<file path="config.mk">
export PLATFORM = asap7
export DESIGN_NAME = seg_display_ctrl_flat
export DESIGN_NICKNAME = d
export VERILOG_FILES = /design/src/rtl/seg_pkg.sv /design/src/rtl/seg_display_ctrl_if.sv /design/src/rtl/bin2bcd_seq.sv /design/src/rtl/seg_display_ctrl.sv /design/src/flat_wrapper.sv
export SDC_FILE = /design/constraint.sdc
export NUM_CORES = 1
export LEC_CHECK = 0
export ABC_AREA = 1
export BUFFER_PORTS_ARGS = -buffer_cell BUFx2_ASAP7_75t_R
export CAP_MARGIN = 20
export CORE_ASPECT_RATIO = 1.75
export CORE_MARGIN = 0.75
export CORE_UTILIZATION = 46
export CORNER = TC
export DETAILED_ROUTE_END_ITERATION = 16
export GPL_TIMING_DRIVEN = 0
export PLACE_DENSITY = 0.71
export SYNTH_ARGS = -nofsm -noshare
export SYNTH_HDL_FRONTEND = slang
export SYNTH_SLANG_ARGS = --single-unit
</file>
<file path="constraint.sdc">
# times in ps, capacitances in fF
create_clock -name clk -period 1760 [get_ports clk]
set_clock_uncertainty 20 [all_clocks]
set_input_delay 352 -clock clk [delete_from_list [all_inputs] [get_ports clk]]
set_output_delay 352 -clock clk [all_outputs]
set_load 2 [all_outputs]
</file>
<file path="src/rtl/seg_pkg.sv">
// Shared constants, font and message tables for the 7-segment display controller.
// All glyphs are active-low with bit order gfedcba.
package seg_pkg;

    localparam logic [6:0] SEG_BLANK = 7'b1111111;
    localparam logic [6:0] SEG_DASH  = 7'b0111111;

    localparam int MSG_LEN = 8;

    typedef enum logic [1:0] {
        MODE_NORMAL = 2'd0,
        MODE_LOSE   = 2'd1,
        MODE_WIN    = 2'd2,
        MODE_BLANK  = 2'd3
    } mode_t;

    typedef enum logic [1:0] {
        CONV_IDLE,
        CONV_SHIFT,
        CONV_DONE
    } conv_state_t;

    // "You LoSE" and "good job", element 0 is the leftmost digit
    localparam logic [6:0] MSG_LOSE [MSG_LEN] = '{
        ~7'h6E, ~7'h5C, ~7'h1C, SEG_BLANK, ~7'h38, ~7'h5C, ~7'h6D, ~7'h79
    };
    localparam logic [6:0] MSG_WIN [MSG_LEN] = '{
        ~7'h6F, ~7'h5C, ~7'h5C, ~7'h5E, SEG_BLANK, ~7'h0E, ~7'h5C, ~7'h7C
    };

    // Nibble to glyph: 0-9, A b C d E; F is blank
    function automatic logic [6:0] glyph(input logic [3:0] nib);
        case (nib)
            4'h0:    return ~7'h3F;
            4'h1:    return ~7'h06;
            4'h2:    return ~7'h5B;
            4'h3:    return ~7'h4F;
            4'h4:    return ~7'h66;
            4'h5:    return ~7'h6D;
            4'h6:    return ~7'h7D;
            4'h7:    return ~7'h07;
            4'h8:    return ~7'h7F;
            4'h9:    return ~7'h6F;
            4'hA:    return ~7'h77;
            4'hB:    return ~7'h7C;
            4'hC:    return ~7'h39;
            4'hD:    return ~7'h5E;
            4'hE:    return ~7'h79;
            default: return SEG_BLANK;
        endcase
    endfunction

    // Banner glyph for a digit position; positions past the message are blank
    function automatic logic [6:0] msg_glyph(input logic is_win, input int idx);
        logic [2:0] sel;
        if (idx < 0 || idx >= MSG_LEN) return SEG_BLANK;
        sel = idx[2:0];
        return is_win ? MSG_WIN[sel] : MSG_LOSE[sel];
    endfunction

endpackage

</file>
<file path="src/rtl/seg_display_ctrl_if.sv">
// Bus between the game FSM (master) and the segment display controller (slave).
interface seg_display_ctrl_if #(
    parameter int NUM_DIGITS = 8,
    parameter int FIELD_W    = 7
);
    logic                    load;
    logic [FIELD_W-1:0]      value;
    logic                    busy;
    logic [1:0]              mode;
    logic [NUM_DIGITS*4-1:0] raw_digits;
    logic [NUM_DIGITS-1:0]   digit_en;
    logic [NUM_DIGITS*7-1:0] seg;

    modport master (
        output load, value, mode, raw_digits, digit_en,
        input  busy, seg
    );

    modport slave (
        input  load, value, mode, raw_digits, digit_en,
        output busy, seg
    );
endinterface

</file>
<file path="src/rtl/bin2bcd_seq.sv">
// Sequential shift-add-3 binary to BCD converter, one bit per cycle.
// The captured source value is held alongside the result for range checks.
module bin2bcd_seq
    import seg_pkg::*;
#(
    parameter int FIELD_W      = 7,
    parameter int FIELD_DIGITS = 2
) (
    input  logic                      clk,
    input  logic                      restart,
    input  logic                      start,
    input  logic [FIELD_W-1:0]        bin_in,
    output logic                      busy,
    output logic                      done,
    output logic [FIELD_DIGITS*4-1:0] bcd,
    output logic [FIELD_W-1:0]        src
);

    localparam int CW = $clog2(FIELD_W + 1);

    conv_state_t               state, state_next;
    logic [FIELD_W-1:0]        shift_bin, bin_next;
    logic [FIELD_W-1:0]        src_reg, src_next;
    logic [FIELD_DIGITS*4-1:0] bcd_reg, bcd_next, adjusted;
    logic [CW-1:0]             count, count_next;

    // State and datapath registers; restart aborts any conversion in flight
    always_ff @(posedge clk or posedge restart) begin
        if (restart) begin
            state     <= CONV_IDLE;
            shift_bin <= '0;
            src_reg   <= '0;
            bcd_reg   <= '0;
            count     <= '0;
        end else begin
            state     <= state_next;
            shift_bin <= bin_next;
            src_reg   <= src_next;
            bcd_reg   <= bcd_next;
            count     <= count_next;
        end
    end

    // Add 3 to every BCD digit that is 5 or more before the next shift
    always_comb begin
        adjusted = bcd_reg;
        for (int d = 0; d < FIELD_DIGITS; d++) begin
            if (bcd_reg[d*4 +: 4] >= 4'd5) begin
                adjusted[d*4 +: 4] = bcd_reg[d*4 +: 4] + 4'd3;
            end
        end
    end

    // Next-state and datapath update for IDLE -> SHIFT x FIELD_W -> DONE
    always_comb begin
        state_next = state;
        bin_next   = shift_bin;
        src_next   = src_reg;
        bcd_next   = bcd_reg;
        count_next = count;
        unique case (state)
            CONV_IDLE: begin
                if (start) begin
                    src_next   = bin_in;
                    bin_next   = bin_in;
                    bcd_next   = '0;
                    count_next = '0;
                    state_next = CONV_SHIFT;
                end
            end
            CONV_SHIFT: begin
                bcd_next   = {adjusted[FIELD_DIGITS*4-2:0], shift_bin[FIELD_W-1]};
                bin_next   = {shift_bin[FIELD_W-2:0], 1'b0};
                count_next = count + 1'b1;
                if (count == CW'(FIELD_W - 1)) begin
                    state_next = CONV_DONE;
                end
            end
            CONV_DONE: begin
                state_next = CONV_IDLE;
            end
            default: begin
                state_next = CONV_IDLE;
            end
        endcase
    end

    assign busy = (state != CONV_IDLE);
    assign done = (state == CONV_DONE);
    assign bcd  = bcd_reg;
    assign src  = src_reg;

endmodule

</file>
<file path="src/rtl/seg_display_ctrl.sv">
// Registered driver for a bank of active-low 7-segment digits: a converted
// numeric field with blanking/overflow/blink, raw nibble digits, and banners.
module seg_display_ctrl
    import seg_pkg::*;
#(
    parameter int NUM_DIGITS   = 8,
    parameter int FIELD_W      = 7,
    parameter int FIELD_DIGITS = 2,
    parameter int BLINK_HALF   = 25_000_000,
    parameter int BLINK_THRESH = 10
) (
    input logic               clk,
    input logic               restart,
    seg_display_ctrl_if.slave bus
);

    localparam logic [31:0] FIELD_MAX = 32'(10 ** FIELD_DIGITS - 1);
    localparam logic [31:0] THRESH    = 32'(BLINK_THRESH);
    localparam int          BCW       = (BLINK_HALF > 1) ? $clog2(BLINK_HALF) : 1;

    logic                      conv_busy;
    logic                      conv_done;
    logic [FIELD_DIGITS*4-1:0] conv_bcd;
    logic [FIELD_W-1:0]        conv_src;

    logic [FIELD_DIGITS*4-1:0] field_bcd;
    logic                      field_valid;
    logic                      field_ovf;
    logic                      field_low;

    logic [BCW-1:0]            blink_cnt;
    logic                      blink_on;

    logic [6:0]                field_glyph [FIELD_DIGITS];
    logic [3:0]                nib;
    logic                      seen_nonzero;
    logic [NUM_DIGITS*7-1:0]   seg_next;
    logic [NUM_DIGITS*7-1:0]   seg_reg;
    mode_t                     mode_sel;
    logic                      unused_field_nibbles;

    assign mode_sel             = mode_t'(bus.mode);
    assign unused_field_nibbles = ^bus.raw_digits[FIELD_DIGITS*4-1:0];

    bin2bcd_seq #(
        .FIELD_W      (FIELD_W),
        .FIELD_DIGITS (FIELD_DIGITS)
    ) u_conv (
        .clk     (clk),
        .restart (restart),
        .start   (bus.load),
        .bin_in  (bus.value),
        .busy    (conv_busy),
        .done    (conv_done),
        .bcd     (conv_bcd),
        .src     (conv_src)
    );

    // Commit the finished conversion together with its range flags
    always_ff @(posedge clk or posedge restart) begin
        if (restart) begin
            field_bcd   <= '0;
            field_valid <= 1'b0;
            field_ovf   <= 1'b0;
            field_low   <= 1'b0;
        end else if (conv_done) begin
            field_bcd   <= conv_bcd;
            field_valid <= 1'b1;
            field_ovf   <= (32'(conv_src) > FIELD_MAX);
            field_low   <= (32'(conv_src) < THRESH);
        end
    end

    // Free-running blink timebase, toggling every BLINK_HALF cycles
    always_ff @(posedge clk or posedge restart) begin
        if (restart) begin
            blink_cnt <= '0;
            blink_on  <= 1'b1;
        end else if (blink_cnt == BCW'(BLINK_HALF - 1)) begin
            blink_cnt <= '0;
            blink_on  <= ~blink_on;
        end else begin
            blink_cnt <= blink_cnt + 1'b1;
        end
    end

    // Field digit glyphs: overflow dash, then blink, then leading-zero blank
    always_comb begin
        nib          = '0;
        seen_nonzero = 1'b0;
        for (int p = 0; p < FIELD_DIGITS; p++) begin
            nib = field_bcd[(FIELD_DIGITS-1-p)*4 +: 4];
            if (nib != 4'd0) begin
                seen_nonzero = 1'b1;
            end
            if (!field_valid) begin
                field_glyph[p] = SEG_BLANK;
            end else if (field_ovf) begin
                field_glyph[p] = SEG_DASH;
            end else if (field_low && !blink_on) begin
                field_glyph[p] = SEG_BLANK;
            end else if (!seen_nonzero && p != FIELD_DIGITS - 1) begin
                field_glyph[p] = SEG_BLANK;
            end else begin
                field_glyph[p] = glyph(nib);
            end
        end
    end

    for (genvar d = 0; d < NUM_DIGITS; d++) begin : g_digit
        logic [6:0] base_glyph;
        logic [6:0] out_glyph;

        if (d < FIELD_DIGITS) begin : g_field
            assign base_glyph = field_glyph[d];
        end else begin : g_raw
            assign base_glyph = glyph(bus.raw_digits[d*4 +: 4]);
        end

        // Per-digit selection: enable first, then display mode
        always_comb begin
            out_glyph = SEG_BLANK;
            if (bus.digit_en[d]) begin
                case (mode_sel)
                    MODE_NORMAL: out_glyph = base_glyph;
                    MODE_LOSE:   out_glyph = msg_glyph(1'b0, d);
                    MODE_WIN:    out_glyph = msg_glyph(1'b1, d);
                    default:     out_glyph = SEG_BLANK;
                endcase
            end
        end

        assign seg_next[d*7 +: 7] = out_glyph;
    end

    // Output register so the segment pins never see combinational glitches
    always_ff @(posedge clk or posedge restart) begin
        if (restart) begin
            seg_reg <= '1;
        end else begin
            seg_reg <= seg_next;
        end
    end

    assign bus.seg  = seg_reg;
    assign bus.busy = conv_busy;

endmodule

</file>
<file path="src/flat_wrapper.sv">
// flat-port wrapper written by rule: the top's interface ports become plain ports
module seg_display_ctrl_flat import seg_pkg::*;
#(
    parameter int NUM_DIGITS   = 8,
    parameter int FIELD_W      = 7,
    parameter int FIELD_DIGITS = 2,
    parameter int BLINK_HALF   = 25_000_000,
    parameter int BLINK_THRESH = 10
)
  (clk, restart, bus_load, bus_value, bus_mode, bus_raw_digits, bus_digit_en, bus_busy, bus_seg);
  seg_display_ctrl_if #(.NUM_DIGITS(NUM_DIGITS), .FIELD_W(FIELD_W)) bus_i ();
  input logic clk;
  input logic restart;
  input wire logic [$bits(bus_i.load)-1:0] bus_load;
  input wire logic [$bits(bus_i.value)-1:0] bus_value;
  input wire logic [$bits(bus_i.mode)-1:0] bus_mode;
  input wire logic [$bits(bus_i.raw_digits)-1:0] bus_raw_digits;
  input wire logic [$bits(bus_i.digit_en)-1:0] bus_digit_en;
  output wire logic [$bits(bus_i.busy)-1:0] bus_busy;
  output wire logic [$bits(bus_i.seg)-1:0] bus_seg;
  assign bus_i.load = bus_load;
  assign bus_i.value = bus_value;
  assign bus_i.mode = bus_mode;
  assign bus_i.raw_digits = bus_raw_digits;
  assign bus_i.digit_en = bus_digit_en;
  assign bus_busy = bus_i.busy;
  assign bus_seg = bus_i.seg;
  seg_display_ctrl #(.NUM_DIGITS(NUM_DIGITS), .FIELD_W(FIELD_W), .FIELD_DIGITS(FIELD_DIGITS), .BLINK_HALF(BLINK_HALF), .BLINK_THRESH(BLINK_THRESH)) u_core (.clk(clk), .restart(restart), .bus(bus_i));
endmodule
</file>
Word-level counts from Yosys, hierarchy flattened:

Memory sizes are Yosys's and may differ from the RTL's.
Cells that the tools add are included.

* $mul: 0
* equality and inequality tests: 8
* add/subtract/negate cells: 4
* shift-type cells: 0
* $lt $le $gt $ge: 4
* reductions and logical operators: 11
* multiplexer cells: 36
* bitwise logic cells: 1
* div/mod/pow operators: 0

Operators with widths (number)
* 7-bit two-way mux: 16
* 7-bit case mux with 3 select lines: 5
* 7-bit case mux with 2 select lines: 4
* 25-bit by 1-bit adder with 25-bit output (second input constant): 1
* 25-bit == test (second input constant): 1
* 25-bit two-way mux: 1
* 8-bit case mux with 2 select lines: 1
* 4-bit by 3-bit greater-or-equal comparator with 1-bit output (second input constant): 2
* 8-bit two-way mux: 1
* 7-bit > comparator (second input constant): 1
* 7-bit by 4-bit less-than comparator with 1-bit output (second input constant): 1
* 3-bit two-way mux: 2
* 3-bit case mux with 2 select lines: 1
* 2-bit AND reduction: 3
* 4-bit by 2-bit adder with 4-bit output (second input constant): 1
* 2-bit by 1-bit == test with 1-bit output (second input constant): 2
* 2-bit == test (second input constant): 2
* 2-bit zero test: 2
* 2-bit two-way mux: 2
* 4-bit two-way mux: 1
* 2-bit inequality test (second input constant): 2
* 2-bit case mux with 2 select lines: 1
* 2-bit nonzero test: 2
* 4-bit nonzero test: 1
* 8 further kinds: 8

* logic and storage cells: 84
* ROM bits: 896
* latch bits: 0
* input port bits: 52
* register bits: 120
* bits in writable memories: 0
* memories: 8

Memories
* (name not given): depth 16, width 7, rd ports 1, clocked after Yosys merged registers in 0, wr ports 0, line seg_pkg.sv:33 `case (nib)`
* (name not given): depth 16, width 7, rd ports 1, clocked after Yosys merged registers in 0, wr ports 0, line seg_pkg.sv:33
* (name not given): depth 16, width 7, rd ports 1, clocked after Yosys merged registers in 0, wr ports 0, line seg_pkg.sv:33
* (name not given): depth 16, width 7, rd ports 1, clocked after Yosys merged registers in 0, wr ports 0, line seg_pkg.sv:33
* (name not given): depth 16, width 7, rd ports 1, clocked after Yosys merged registers in 0, wr ports 0, line seg_pkg.sv:33
* (name not given): depth 16, width 7, rd ports 1, clocked after Yosys merged registers in 0, wr ports 0, line seg_pkg.sv:33
* +2 memories

Depth between registers and ports, before layout:

Gate-level depths: netlist of the first run.

* word-level depth: 8
* depth in mapped cells: 8
* mapped depth without buffers: 7

Hierarchy:

A second synthesis of the first run with hierarchy kept.

* cell total of the unflattened synthesis: 842
* area total of the unflattened synthesis: 110.356 µm²

Modules (own cells, without submodules)
* seg_display_ctrl: cells an instance 688, area an instance 87.830 µm², times used 1, sequential area each 35.254 µm²
* bin2bcd_seq: cells an instance 154, area an instance 22.526 µm², times used 1, sequential area each 10.235 µm²

Worst setup path before layout of the first run:

Ideal clock, no wire load.

* path type: input -> register
* start: input bus_mode[1]
* end: register u_core.seg_reg[11], in the netlist u_core.bus.seg[11]
* required time: 1713.3 ps
* stages: 6
* setup slack: 1226.6 ps
* data arrival time: 486.7 ps
* library setup time: 26.7 ps
* cells stage by stage: BUFx3 NOR2x2 INVx1 BUFx3 BUFx3 OAI21x1

* longest elaborated chain between the ends: 4
* elaborated cells on any way between the ends: 6

RTL lines
* start, declared: line flat_wrapper.sv:16 `input wire logic [$bits(bus_i.mode)-1:0] bus_mode;`
* 2-bit by 1-bit == test with 1-bit output or 2-bit == test (tied branches): line seg_display_ctrl.sv:124 `case (mode_sel)`
* 2-bit OR reduction (no source line)
* 7-bit case mux with 2 select lines *: line seg_display_ctrl.sv:124
* 7-bit two-way mux *: line seg_display_ctrl.sv:123 `if (bus.digit_en[d]) begin`
* via u_core.g_digit[1].out_glyph[4]: line seg_display_ctrl.sv:112 `logic [6:0] out_glyph;`
* end signal, assigned: line seg_display_ctrl.sv:141 `seg_reg <= seg_next;`
* end, declared: line seg_display_ctrl.sv:38 `logic [NUM_DIGITS*7-1:0] seg_reg;`

Mark *: on every way through the listed nets, which the timed path passes. The rest lies on a longest branch.
A chain may end at the register's enable or synchronous reset.

Worst setup path in the final report of the first run:

* start: register u_core.u_conv.state[1]
* end: output bus_busy

* longest elaborated chain between the ends: 1

RTL lines
* start, declared: line bin2bcd_seq.sv:21 `conv_state_t state, state_next;`
* start signal, assigned: line bin2bcd_seq.sv:36 `state <= state_next;`
* 2-bit nonzero test: line bin2bcd_seq.sv:88 `assign busy = (state != CONV_IDLE);`
* end, declared: line flat_wrapper.sv:19 `output wire logic [$bits(bus_i.busy)-1:0] bus_busy;`

Every way passes these cells.

==> flow_metrics.py, run 1 <==
metrics = {
    "status": {
        "outcome": "completed",
    },
    "routing": {
        "wl_um": 2000,
        "drt-initial-drc-count": 104,
        "viasPerCell": 6.10,
        "drc": 0,
        "num_vias": 7308,
        "wl_per_cell_um": 1.67,
        "drtPass1Iterations": 3,
        "ant_nets": 0,
    },
    "clock_tree": {
        "cts_buffer_depth": 2,
        "clock_latency_ps": 87,
        "path_clk_slew_ps": 14,
        "htreeDepth": 4,
        "cts_hold_buf": 0,
        "cts_root_buf": "BUFx4",
        "cts_tree": "done",
        "cts_resized": 0,
        "cts.sinks": 119,
        "cts_setup_buffers": 0,
        "cts_buffers": 17,
    },
    "worst_hold_path": {
        "whs_path_depth": 0,
        "hold_path_startpoint": "u_core.blink_cnt[0]$_DFF_PP0_",
        "whs_endpoint": "u_core.blink_cnt[0]$_DFF_PP0_",
        "hold_path.class": "reg2reg",
    },
    "floorplanning": {
        "die_area_um2": 282,
        "coreArea_um2": 230,
        "row_count": 74,
        "dieWidth_um": 13.0,
        "ios": 109,
        "die_h_um": 21.6,
        "start_util_pct": 46.4,
    },
    "sta": {
        "fin_crit_sh_pct": 33.6,
        "worst_slew_margin_rel_pct": 70.2,
        "final_hold_viol_count": 0,
        "rsz0062_at_grt": "no",
        "setup_viol": 0,
        "fmax_mhz": 1690,
        "setup_tns_ps": 0,
        "tightestPinTransition_ps": 95.4,
        "post-route-min-period_ps": 591,
        "slew_viol_final": 0,
    },
    "worst_setup_path": {
        "cp.depth": 2,
        "max_stage_delay_ps": 78,
        "timing.rr.start": "u_core.blink_cnt[0]$_DFF_PP0_",
        "end_kind": "output pin",
        "r2r_setup_slack_ps": 1477,
        "cp_slowest_cell": "DFFASRHQNx1",
        "startpoint": "u_core.u_conv.state[1]$_DFFE_PP0P_",
        "r2r-end": "u_core.blink_cnt[15]$_DFF_PP0_",
        "setup.worst_path.class": "reg2out",
        "path_max_fanout": 5,
        "cp-start-kind": "flip-flop",
        "reg2reg_depth": 6,
        "path_cells": "NAND2x1 -> BUFx2",
        "cp.arrival_ps": 219,
        "cp.required_ps": 1388,
        "cp.buffers_inverters": 1,
        "crit_family": "flip-flops",
    },
    "global_route": {
        "track_usage_pct": 9.26,
        "first_global_vias": 7087,
        "grt_first_pass_wirelength_um": 3250,
        "overflow": 0,
        "grt_max_degree": 51,
    },
    "synth": {
        "synth_seq_area_share_pct": 42.3,
        "syn-cell-area_um2": 107,
        "synth_seq_cells": 119,
        "yosysUniqueCellTypes": 36,
        "synthCells": 814,
        "ys_warn_count": 1,
        "synth_area_per_cell_um2": 0.131,
    },
    "finish": {
        "largest_reg_flops": 56,
        "area_growth_pct": 20.7,
        "final_nets": 1091,
        "n_antenna_cell": 0,
        "drive_gt1_share_pct": 24.6,
    },
    "pwr": {
        "ir_drop_mv": 0.645,
        "p_total_w": 0.000291,
        "leakagePower_nw": 89.3,
        "p_per_area_nw_per_um2": 2260,
    },
    "placed_design": {
        "port_buffers": 86,
        "gp_congestion": 0.564,
        "dp_hpwl_um": 1620,
    },
    "run": {
        "drv_cap": 0,
    },
}
through the flow:
step | worst slack, ps | cell area (um2) | hold slack [ps] | utilization, % | std cells
CTS | 1167 | 129 | 39.6 | 56.1 | 1199
floorplan | 838 | 112 | 34.9 | - | 932
global placement | 700 | 122 | 36.1 | 53.3 | 1166
global route | 1159 | 129 | 41.2 | 56.1 | 1199
finish | 1169 | 129 | 39.4 | 56.1 | 1199
detailed placement | 1187 | 123 | 36.6 | 53.7 | 1168
routing by layer:
metal	routed length [um]	track usage [%]
M7	0	0
M4	134	3.00
M3	1150	21.9
M5	72	3.38
M2	638	16.5
M6	0	0
cell usage after synthesis:
cell / instances / area [um2]
OA211x2: 10 / 1.17
NOR3x1: 4 / 0.642
XNOR2x2: 4 / 0.642
OAI21x1: 47 / 5.48
AND4x1: 9 / 0.919
BUFx3: 6 / 0.525
DFFASRHQNx1: 119 / 45.1
XOR2x2: 14 / 2.25
BUFx6f: 1 / 0.146
AO22x1: 5 / 0.656
INVx1: 154 / 6.74
NAND3x1: 11 / 1.76
NAND3x2: 1 / 0.292
OAI22x1: 4 / 0.583
AOI21x1: 18 / 2.10
NOR2x2: 11 / 1.60
AOI22x1: 4 / 0.583
XOR2x1: 1 / 0.175
AOI211x1: 2 / 0.350
NOR2x1: 91 / 7.96
INVx2: 3 / 0.175
NAND2x1: 77 / 6.74
TIEHIx1: 1 / 0.0437
OR4x1: 2 / 0.204
AND2x4: 2 / 0.292
OR3x1: 23 / 2.01
AO221x1: 4 / 0.583
AO21x1: 72 / 6.30
OA22x2: 1 / 0.146
OA21x2: 36 / 3.67
AND2x2: 23 / 2.01
AO32x1: 4 / 0.467
OR5x1: 1 / 0.117
NAND2x2: 5 / 0.729
AND3x1: 22 / 1.92
BUFx2: 22 / 1.60
worst reg2reg max path, delay by kind of cell (launching register included):
kind	cells	stage delay, ps
XOR/XNOR	1	40
flip-flops	1	71
AND/OR/NAND/NOR	5	133
worst max path at each step:
stage,to,slack [ps]
3_5_place_dp,u_core.bus.seg[17]$_DFF_PP1_,1187
3_3_place_gp,u_core.blink_on$_DFFE_PP1P_,700
5_1_grt,bus_busy,1159
2_1_floorplan,u_core.blink_on$_DFFE_PP1P_,838
6_report,bus_busy,1169
4_1_cts,bus_busy,1167
placed cells by master (no fill, tap or decap), types with 5 or more instances in the layout:
cell type,synthesis,final
INVx1,154,153
DFFASRHQNx1,119,119
TIEHIx1,1,119
BUFx2,22,109
NOR2x1,91,91
NAND2x1,77,77
AO21x1,72,72
OAI21x1,47,47
OA21x2,36,36
OR3x1,23,23
AND2x2,23,23
AND3x1,22,22
BUFx10,0,20
AOI21x1,18,18
XOR2x2,14,14
NAND3x1,11,11
NOR2x2,11,11
OA211x2,10,10
AND4x1,9,9
BUFx3,6,6
AO22x1,5,5
NAND2x2,5,5
BUFx8,0,5
where the power goes:
group	total (W)	internal, W	leakage (nW)	switching [W]
combinational	0.000103	0.0000459	60.4	0.0000572
sequential	0.0000954	0.0000850	21.0	0.0000103
clock	0.0000926	0.0000600	7.88	0.0000327
final cells by class:
cell class | count | area [um2]
fill | 1234 | 101
multi-input combinational | 508 | 52.4
sequential | 119 | 45.1
timing repair buffer | 88 | 7.14
inverter | 157 | 6.95
tie | 119 | 5.21
clock buffer | 27 | 5.13
tap | 148 | 4.32
buffer | 29 | 2.27
clock inverter | 4 | 0.321
cell families (layout without fill, tap and decap cells):
kind of cell | count (synthesis) | after routing | share of synthesized area (%)
AND/OR/NAND/NOR | 282 | 282 | 25.5
other | 1 | 119 | 0.0410
buffers and inverters | 186 | 305 | 8.61
XOR/XNOR | 19 | 19 | 2.87
flip-flops | 119 | 119 | 42.3
AO/OA/AOI/OAI | 207 | 207 | 20.7
Note: power is estimated with default switching activity, not from simulation.
==> run 2: changes to the inputs <==
Settings changed: ABC_AREA 1 to 0, PLACE_DENSITY 0.71 to 0.74.
Clock period 1760 ps to 515 ps, I/O delays scaled along.
==> run 2 against run 1 <==
Compared with the run above:
- utilization grew 1.0 points
- via count shrank 3.5%
- routed wire length shrank 7.1%
- non-clock buffer count grew 17
- synthesized cell count shrank 8.7%
==> flow_metrics.py, run 2 <==
metrics = {
    "sta": {
        "whs_ps": 20.3,
        "slew_viol_final": 0,
        "fin_crit_sh_pct": 72.2,
        "fmax_mhz": 2690,
        "setup_slack_ps": 143,
        "setup_tns_ps": 0,
        "post-route-min-period_ps": 372,
        "setup_viol": 0,
        "tightestPinTransition_ps": 116,
        "rsz0062_at_grt": "no",
        "worst_slew_margin_rel_pct": 63.7,
        "final_hold_viol_count": 0,
    },
    "synth": {
        "synth_seq_area_share_pct": 45.3,
        "synth_comb_area_leader": "compound AO/OA/AOI/OAI gates",
        "synth_xor_xnor_area_share_pct": 4.03,
        "ys_top_cells_by_area": "DFFASRHQNx1 (45%), AO21x1 (7.9%), INVx1 (5.6%)",
        "synth_top_cell_by_area": "DFFASRHQNx1",
        "synthTopCellsByCount": "INVx1 (127), DFFASRHQNx1 (119), AO21x1 (90), NAND2x1 (57), BUFx2 (45)",
        "yosys.area_share.simple_pct": 18.6,
        "synth_area_per_cell_um2": 0.134,
        "ys_dominant_reg_cell": "DFFASRHQNx1",
        "syn-cell-area_um2": 99.6,
        "yosysUniqueCellTypes": 30,
        "synth_seq_cells": 119,
        "synth_compound_area_share_pct": 23.1,
        "synthCells": 743,
        "synth_top_area_share_pct": 45.3,
        "async_reset_ff_share_pct": 100,
        "synthAdderAreaFrac_pct": 0,
        "ys_warn_count": 1,
        "synth.most_common_cell": "INVx1",
    },
    "routing": {
        "wl_um": 1860,
        "drtPass1Iterations": 4,
        "wl_per_cell_um": 1.66,
        "ant_nets": 0,
        "drt-initial-drc-count": 125,
        "viasPerCell": 6.29,
        "num_vias": 7053,
        "drc": 0,
    },
    "pwr": {
        "switching_power_w": 0.000351,
        "clkPwrFrac_pct": 29.2,
        "p_per_area_nw_per_um2": 8450,
        "ir_drop_mv": 3.25,
        "comb_power_share_pct": 38.6,
        "p_int_w": 0.000672,
        "p_sw_share_pct": 34.3,
        "pwr-share-seq_pct": 32.2,
        "leakagePower_nw": 85.3,
    },
    "finish": {
        "area_growth_pct": 21.7,
        "drive_gt1_share_pct": 30.7,
        "final_common_cell": "BUFx2",
        "design_area_um2": 121,
        "largest_reg_flops": 56,
        "n_antenna_cell": 0,
        "layout_common_cells": "BUFx2 (133), INVx1 (126), DFFASRHQNx1 (119), TIEHIx1 (119), AO21x1 (90)",
        "final_nets": 1020,
        "layoutNonFillerInstCount": 1121,
    },
    "worst_setup_path": {
        "end_kind": "flip-flop",
        "cp_slowest_cell": "DFFASRHQNx1",
        "cp.buffers_inverters": 1,
        "cp.required_ps": 559,
        "cp-start-kind": "flip-flop",
        "setup.worst_path.class": "reg2reg",
        "cp.arrival_ps": 416,
        "crit_family": "simple AND/OR/NAND/NOR gates",
        "path_cells": "OR5x1 -> OR5x1 -> BUFx3 -> OR5x1 -> XOR2x2 -> AND2x4",
        "crit_path_frequent_cell": "OR5x1",
        "max_stage_delay_ps": 75,
        "path_max_fanout": 10,
    },
    "floorplanning": {
        "row_count": 71,
        "start_util_pct": 46.9,
        "coreArea_um2": 212,
        "ios": 109,
        "die_h_um": 21.0,
        "die_area_um2": 265,
        "dieWidth_um": 12.6,
    },
    "global_route": {
        "grt_max_degree": 50,
        "track_usage_pct": 8.79,
        "grt_first_pass_wirelength_um": 3060,
        "overflow": 0,
        "first_global_vias": 6804,
    },
    "clock_tree": {
        "path_clk_slew_ps": 15,
        "cts_buffer_depth": 2,
        "cts_setup_buffers": 0,
        "cts_tree": "done",
        "cts_root_buf": "BUFx4",
        "cts_buffers": 17,
        "cts_hold_buf": 0,
        "cts_resized": 0,
        "cts.sinks": 119,
        "htreeDepth": 4,
        "clock_latency_ps": 84,
    },
    "placed_design": {
        "port_buffers": 86,
        "dpl_worst_slack_ps": 149,
        "dp_hpwl_um": 1440,
        "dp_cells": 1091,
        "postPlaceCellArea_um2": 116,
        "gp_congestion": 0.581,
    },
    "status": {
        "outcome": "completed",
    },
    "run": {
        "drv_cap": 0,
    },
    "worst_hold_path": {
        "hold_path.class": "in2reg",
    },
}
## run 2: changes by cell type in the layout (fill, tap and decap cells not counted), moves of 11 or more
cell     change
NOR2x1      -72
INVx1       -27
BUFx2       +24
OAI21x1     -24
NAND2x1     -20
OR2x2       +20
AO21x1      +18
OA211x2     +15
NAND3x1     -11
NOR2x2      -11
OR3x1       +11
## run 2: path summary, 6_finish.rpt
path                                                           to  slack (ps)                              startpoint  cells after the start
hold / removal             u_core.u_conv.shift_bin[0]$_DFFE_PP0P_          20                            bus_value[0]                      2
setup reg to reg                   u_core.blink_cnt[13]$_DFF_PP0_         143           u_core.blink_cnt[0]$_DFF_PP0_                      6
setup / recovery                   u_core.blink_cnt[13]$_DFF_PP0_         143           u_core.blink_cnt[0]$_DFF_PP0_                      6
max in group asynchronous             u_core.blink_on$_DFFE_PP1P_         302                                 restart                      4
min in group asynchronous            u_core.bus.seg[29]$_DFF_PP1_          33                                 restart                      2
hold reg to reg            u_core.u_conv.shift_bin[5]$_DFFE_PP0P_          37  u_core.u_conv.shift_bin[5]$_DFFE_PP0P_                      1
## run 2: power by group through the flow
stage | Sequential [W] | Combinational [W] | Clock (W)
2_1_floorplan | 0.000330 | 0.000341 | 0
3_3_place_gp | 0.000334 | 0.000388 | 0
3_5_place_dp | 0.000335 | 0.000394 | 0
4_1_cts | 0.000330 | 0.000395 | 0.000302
5_1_grt | 0.000332 | 0.000414 | 0.000312
6_report | 0.000330 | 0.000395 | 0.000299
## run 2: cell type report
cell class | instances | area [um2]
Tie cell | 119 | 5.21
Clock inverter | 5 | 0.408
Fill cell | 1137 | 91.1
Tap cell | 142 | 4.14
Inverter | 127 | 5.60
Sequential cell | 119 | 45.1
Multi-Input combinational cell | 450 | 45.5
Clock buffer | 25 | 4.68
Timing Repair Buffer | 88 | 7.14
Buffer | 46 | 3.37
## run 2: kinds of logic after synthesis
group	after synthesis
other	1
AOI/OAI and AO/OA	220
DFF	119
and+or+nand+nor	205
xor gates and xnor gates	25
buffers and inverters	173
## run 2: per-stage QoR
step	utilization [%]	total power (W)
after global placement	54.3	0.000722
after CTS	57.1	0.00103
after detailed placement	54.7	0.000728
final	57.1	0.00102
after global routing	57.1	0.00106
after floorplan	-	0.000671
## run 2: metal layers
layer / vias to the layer above / routed length, um / global-route usage (%) / part of all wire (%)
M1: 2792 / - / - / -
M2: 3900 / 604 / 16.2 / 33
M3: 289 / 1070 / 20.7 / 58
M4: 72 / 116 / 2.32 / 6.2
M5: 0 / 64 / 3.14 / 3.4
M6: 0 / 0 / 0 / 0
M7: - / 0 / 0 / 0
==> run 3: changes to the inputs <==
Settings changed: PLACE_DENSITY 0.74 to 0.72.
Clock period 515 ps to 390 ps, I/O delays scaled along.
==> run 3 against run 2 <==
Compared with the run above:
- via count grew 0.33%
- critical path depth is the same
- global-route usage grew 0.21 points
- highest routed layer unchanged
==> flow_metrics.py, run 3 (synthesized netlist as in run 2, its figures left out) <==
metrics = {
    "finish": {
        "n_antenna_cell": 0,
        "design_area_um2": 122,
        "utilization_pct": 57.5,
        "layout_common_cells": "BUFx2 (142), INVx1 (126), DFFASRHQNx1 (119), TIEHIx1 (119), AO21x1 (90)",
        "area_growth_pct": 22.6,
        "largest_reg_flops": 56,
        "drive_gt1_share_pct": 31.4,
        "fill_cells": 1152,
        "final_common_cell": "BUFx2",
        "final_nets": 1028,
    },
    "worst_setup_path": {
        "cp.arrival_ps": 418,
        "setup.worst_path.class": "reg2reg",
        "cp_slowest_cell": "DFFASRHQNx1",
        "reg2reg_depth": 6,
        "crit_path_frequent_cell": "OR5x1",
        "path_cells": "OR5x1 -> OR5x1 -> BUFx3 -> OR5x1 -> XOR2x2 -> AND2x4",
        "cp-start-kind": "flip-flop",
        "crit_family": "simple AND/OR/NAND/NOR gates",
        "max_stage_delay_ps": 75,
        "cp.depth": 6,
        "path_max_fanout": 10,
        "cp.buffers_inverters": 1,
        "end_kind": "flip-flop",
        "cp.required_ps": 433,
    },
    "floorplanning": {
        "start_util_pct": 46.9,
        "coreArea_um2": 212,
        "dieWidth_um": 12.6,
        "die_h_um": 21.0,
        "ios": 109,
        "row_count": 71,
        "die_area_um2": 265,
    },
    "routing": {
        "viasPerCell": 6.26,
        "wl_m2_um": 610,
        "ant_nets": 0,
        "num_vias": 7076,
        "top_layer": "M5",
        "drtPass1Iterations": 4,
        "dr_wl_m3_um": 1110,
        "wl_um": 1890,
        "drc": 0,
        "wl_per_cell_um": 1.67,
        "drt-initial-drc-count": 123,
        "wl_m4_um": 107,
    },
    "clock_tree": {
        "cts_root_buf": "BUFx4",
        "cts.sinks": 119,
        "clock_latency_ps": 83,
        "cts_tree": "done",
        "cts_setup_buffers": 0,
        "htreeDepth": 4,
        "path_clk_slew_ps": 14,
        "cts_resized": 0,
        "cts_buffers": 17,
        "cts_buffer_depth": 2,
    },
    "sta": {
        "fin_crit_sh_pct": 96.1,
        "tightestPinTransition_ps": 99.7,
        "setup_viol": 0,
        "rsz0062_at_grt": "no",
        "slew_viol_final": 0,
        "fmax_mhz": 2670,
        "post-route-min-period_ps": 375,
        "worst_slew_margin_rel_pct": 68.9,
        "whs_ps": 5.33,
        "final_hold_viol_count": 0,
    },
    "global_route": {
        "track_usage_pct": 9.01,
        "grt_first_pass_wirelength_um": 3140,
        "first_global_vias": 6789,
        "grt_max_degree": 50,
        "overflow": 0,
    },
    "pwr": {
        "ir_drop_mv": 4.63,
        "leakagePower_nw": 86.3,
        "p_per_area_nw_per_um2": 11200,
        "p_total_w": 0.00137,
    },
    "placed_design": {
        "gp_congestion": 0.566,
        "dp_hpwl_um": 1460,
        "postPlaceCellArea_um2": 116,
        "port_buffers": 86,
    },
    "worst_hold_path": {
        "hold_path.class": "in2reg",
        "whs_path_depth": 3,
    },
    "run": {
        "drv_cap": 0,
    },
    "status": {
        "outcome": "completed",
    },
}
-- run 3: cell types whose count changed in the layout (fill, tap and decap cells not counted), sizes merged --
cell  before  now
BUF      159  170
INV      132  131
-- run 3: layout make-up --
type                       instances  area [um2]  share of cell area [%]
buffer                            46        3.37                    2.76
clock buffer                      28        5.10                    4.18
clock inverter                     4       0.321                   0.263
inverter                         127        5.60                    4.59
multi-input combinational        450        45.5                    37.3
sequential                       119        45.1                    37.0
tap                              142        4.14                    3.39
tie                              119        5.21                    4.26
timing repair buffer              96        7.73                    6.33
-- run 3: path summary, 6_finish.rpt --
kind,end,slack [ps],start
worst max-delay path,u_core.blink_cnt[13]$_DFF_PP0_,15,u_core.blink_cnt[0]$_DFF_PP0_
worst min-delay path,u_core.bus.seg[0]$_DFF_PP1_,5,bus_digit_en[0]
worst max register to register,u_core.blink_cnt[13]$_DFF_PP0_,15,u_core.blink_cnt[0]$_DFF_PP0_
worst min register to register,u_core.u_conv.shift_bin[4]$_DFFE_PP0P_,37,u_core.u_conv.shift_bin[4]$_DFFE_PP0P_
max in group asynchronous,u_core.bus.seg[23]$_DFF_PP1_,227,restart
min in group asynchronous,u_core.bus.seg[31]$_DFF_PP1_,16,restart
-- run 3: stage by stage --
stage | TNS (ps) | std cells | setup WS [ps]
floorplan | 0 | 861 | 16.1
global placement | -3386 | 1089 | -66.3
detailed placement | 0 | 1091 | 21.5
global route | 0 | 1131 | 8.20
finish | 0 | 1131 | 15.4
CTS | 0 | 1131 | 15.5
-- run 3: timing repair --
item / CTS / global route
endpoints found under the setup margin: 0 / 0
endpoints found under the hold margin: 9 / 0
hold buffers: 8 / 0
-- run 3: power by group --
| part | internal [W] | switching [W] | leakage (nW) | total (W) |
|---|---|---|---|---|
| clock network | 0.000267 | 0.000147 | 7.78 | 0.000414 |
| logic | 0.000249 | 0.000270 | 57.3 | 0.000519 |
| registers | 0.000391 | 0.0000446 | 21.2 | 0.000436 |
-- run 3: worst register-to-register path: cells and delay by family (launching register included) --
family | cells | stage delay [ps]
xor gates and xnor gates | 1 | 40
buffers and inverters | 1 | 28
DFF | 1 | 75
and+or+nand+nor | 4 | 191
-- run 3: per-layer routing --
metal / track usage [%] / vias to the layer above
M1: - / 2810
M6: 0 / 0
M4: 2.20 / 71
M5: 3.22 / 0
M2: 16.9 / 3892
M7: 0 / -
M3: 21.2 / 303
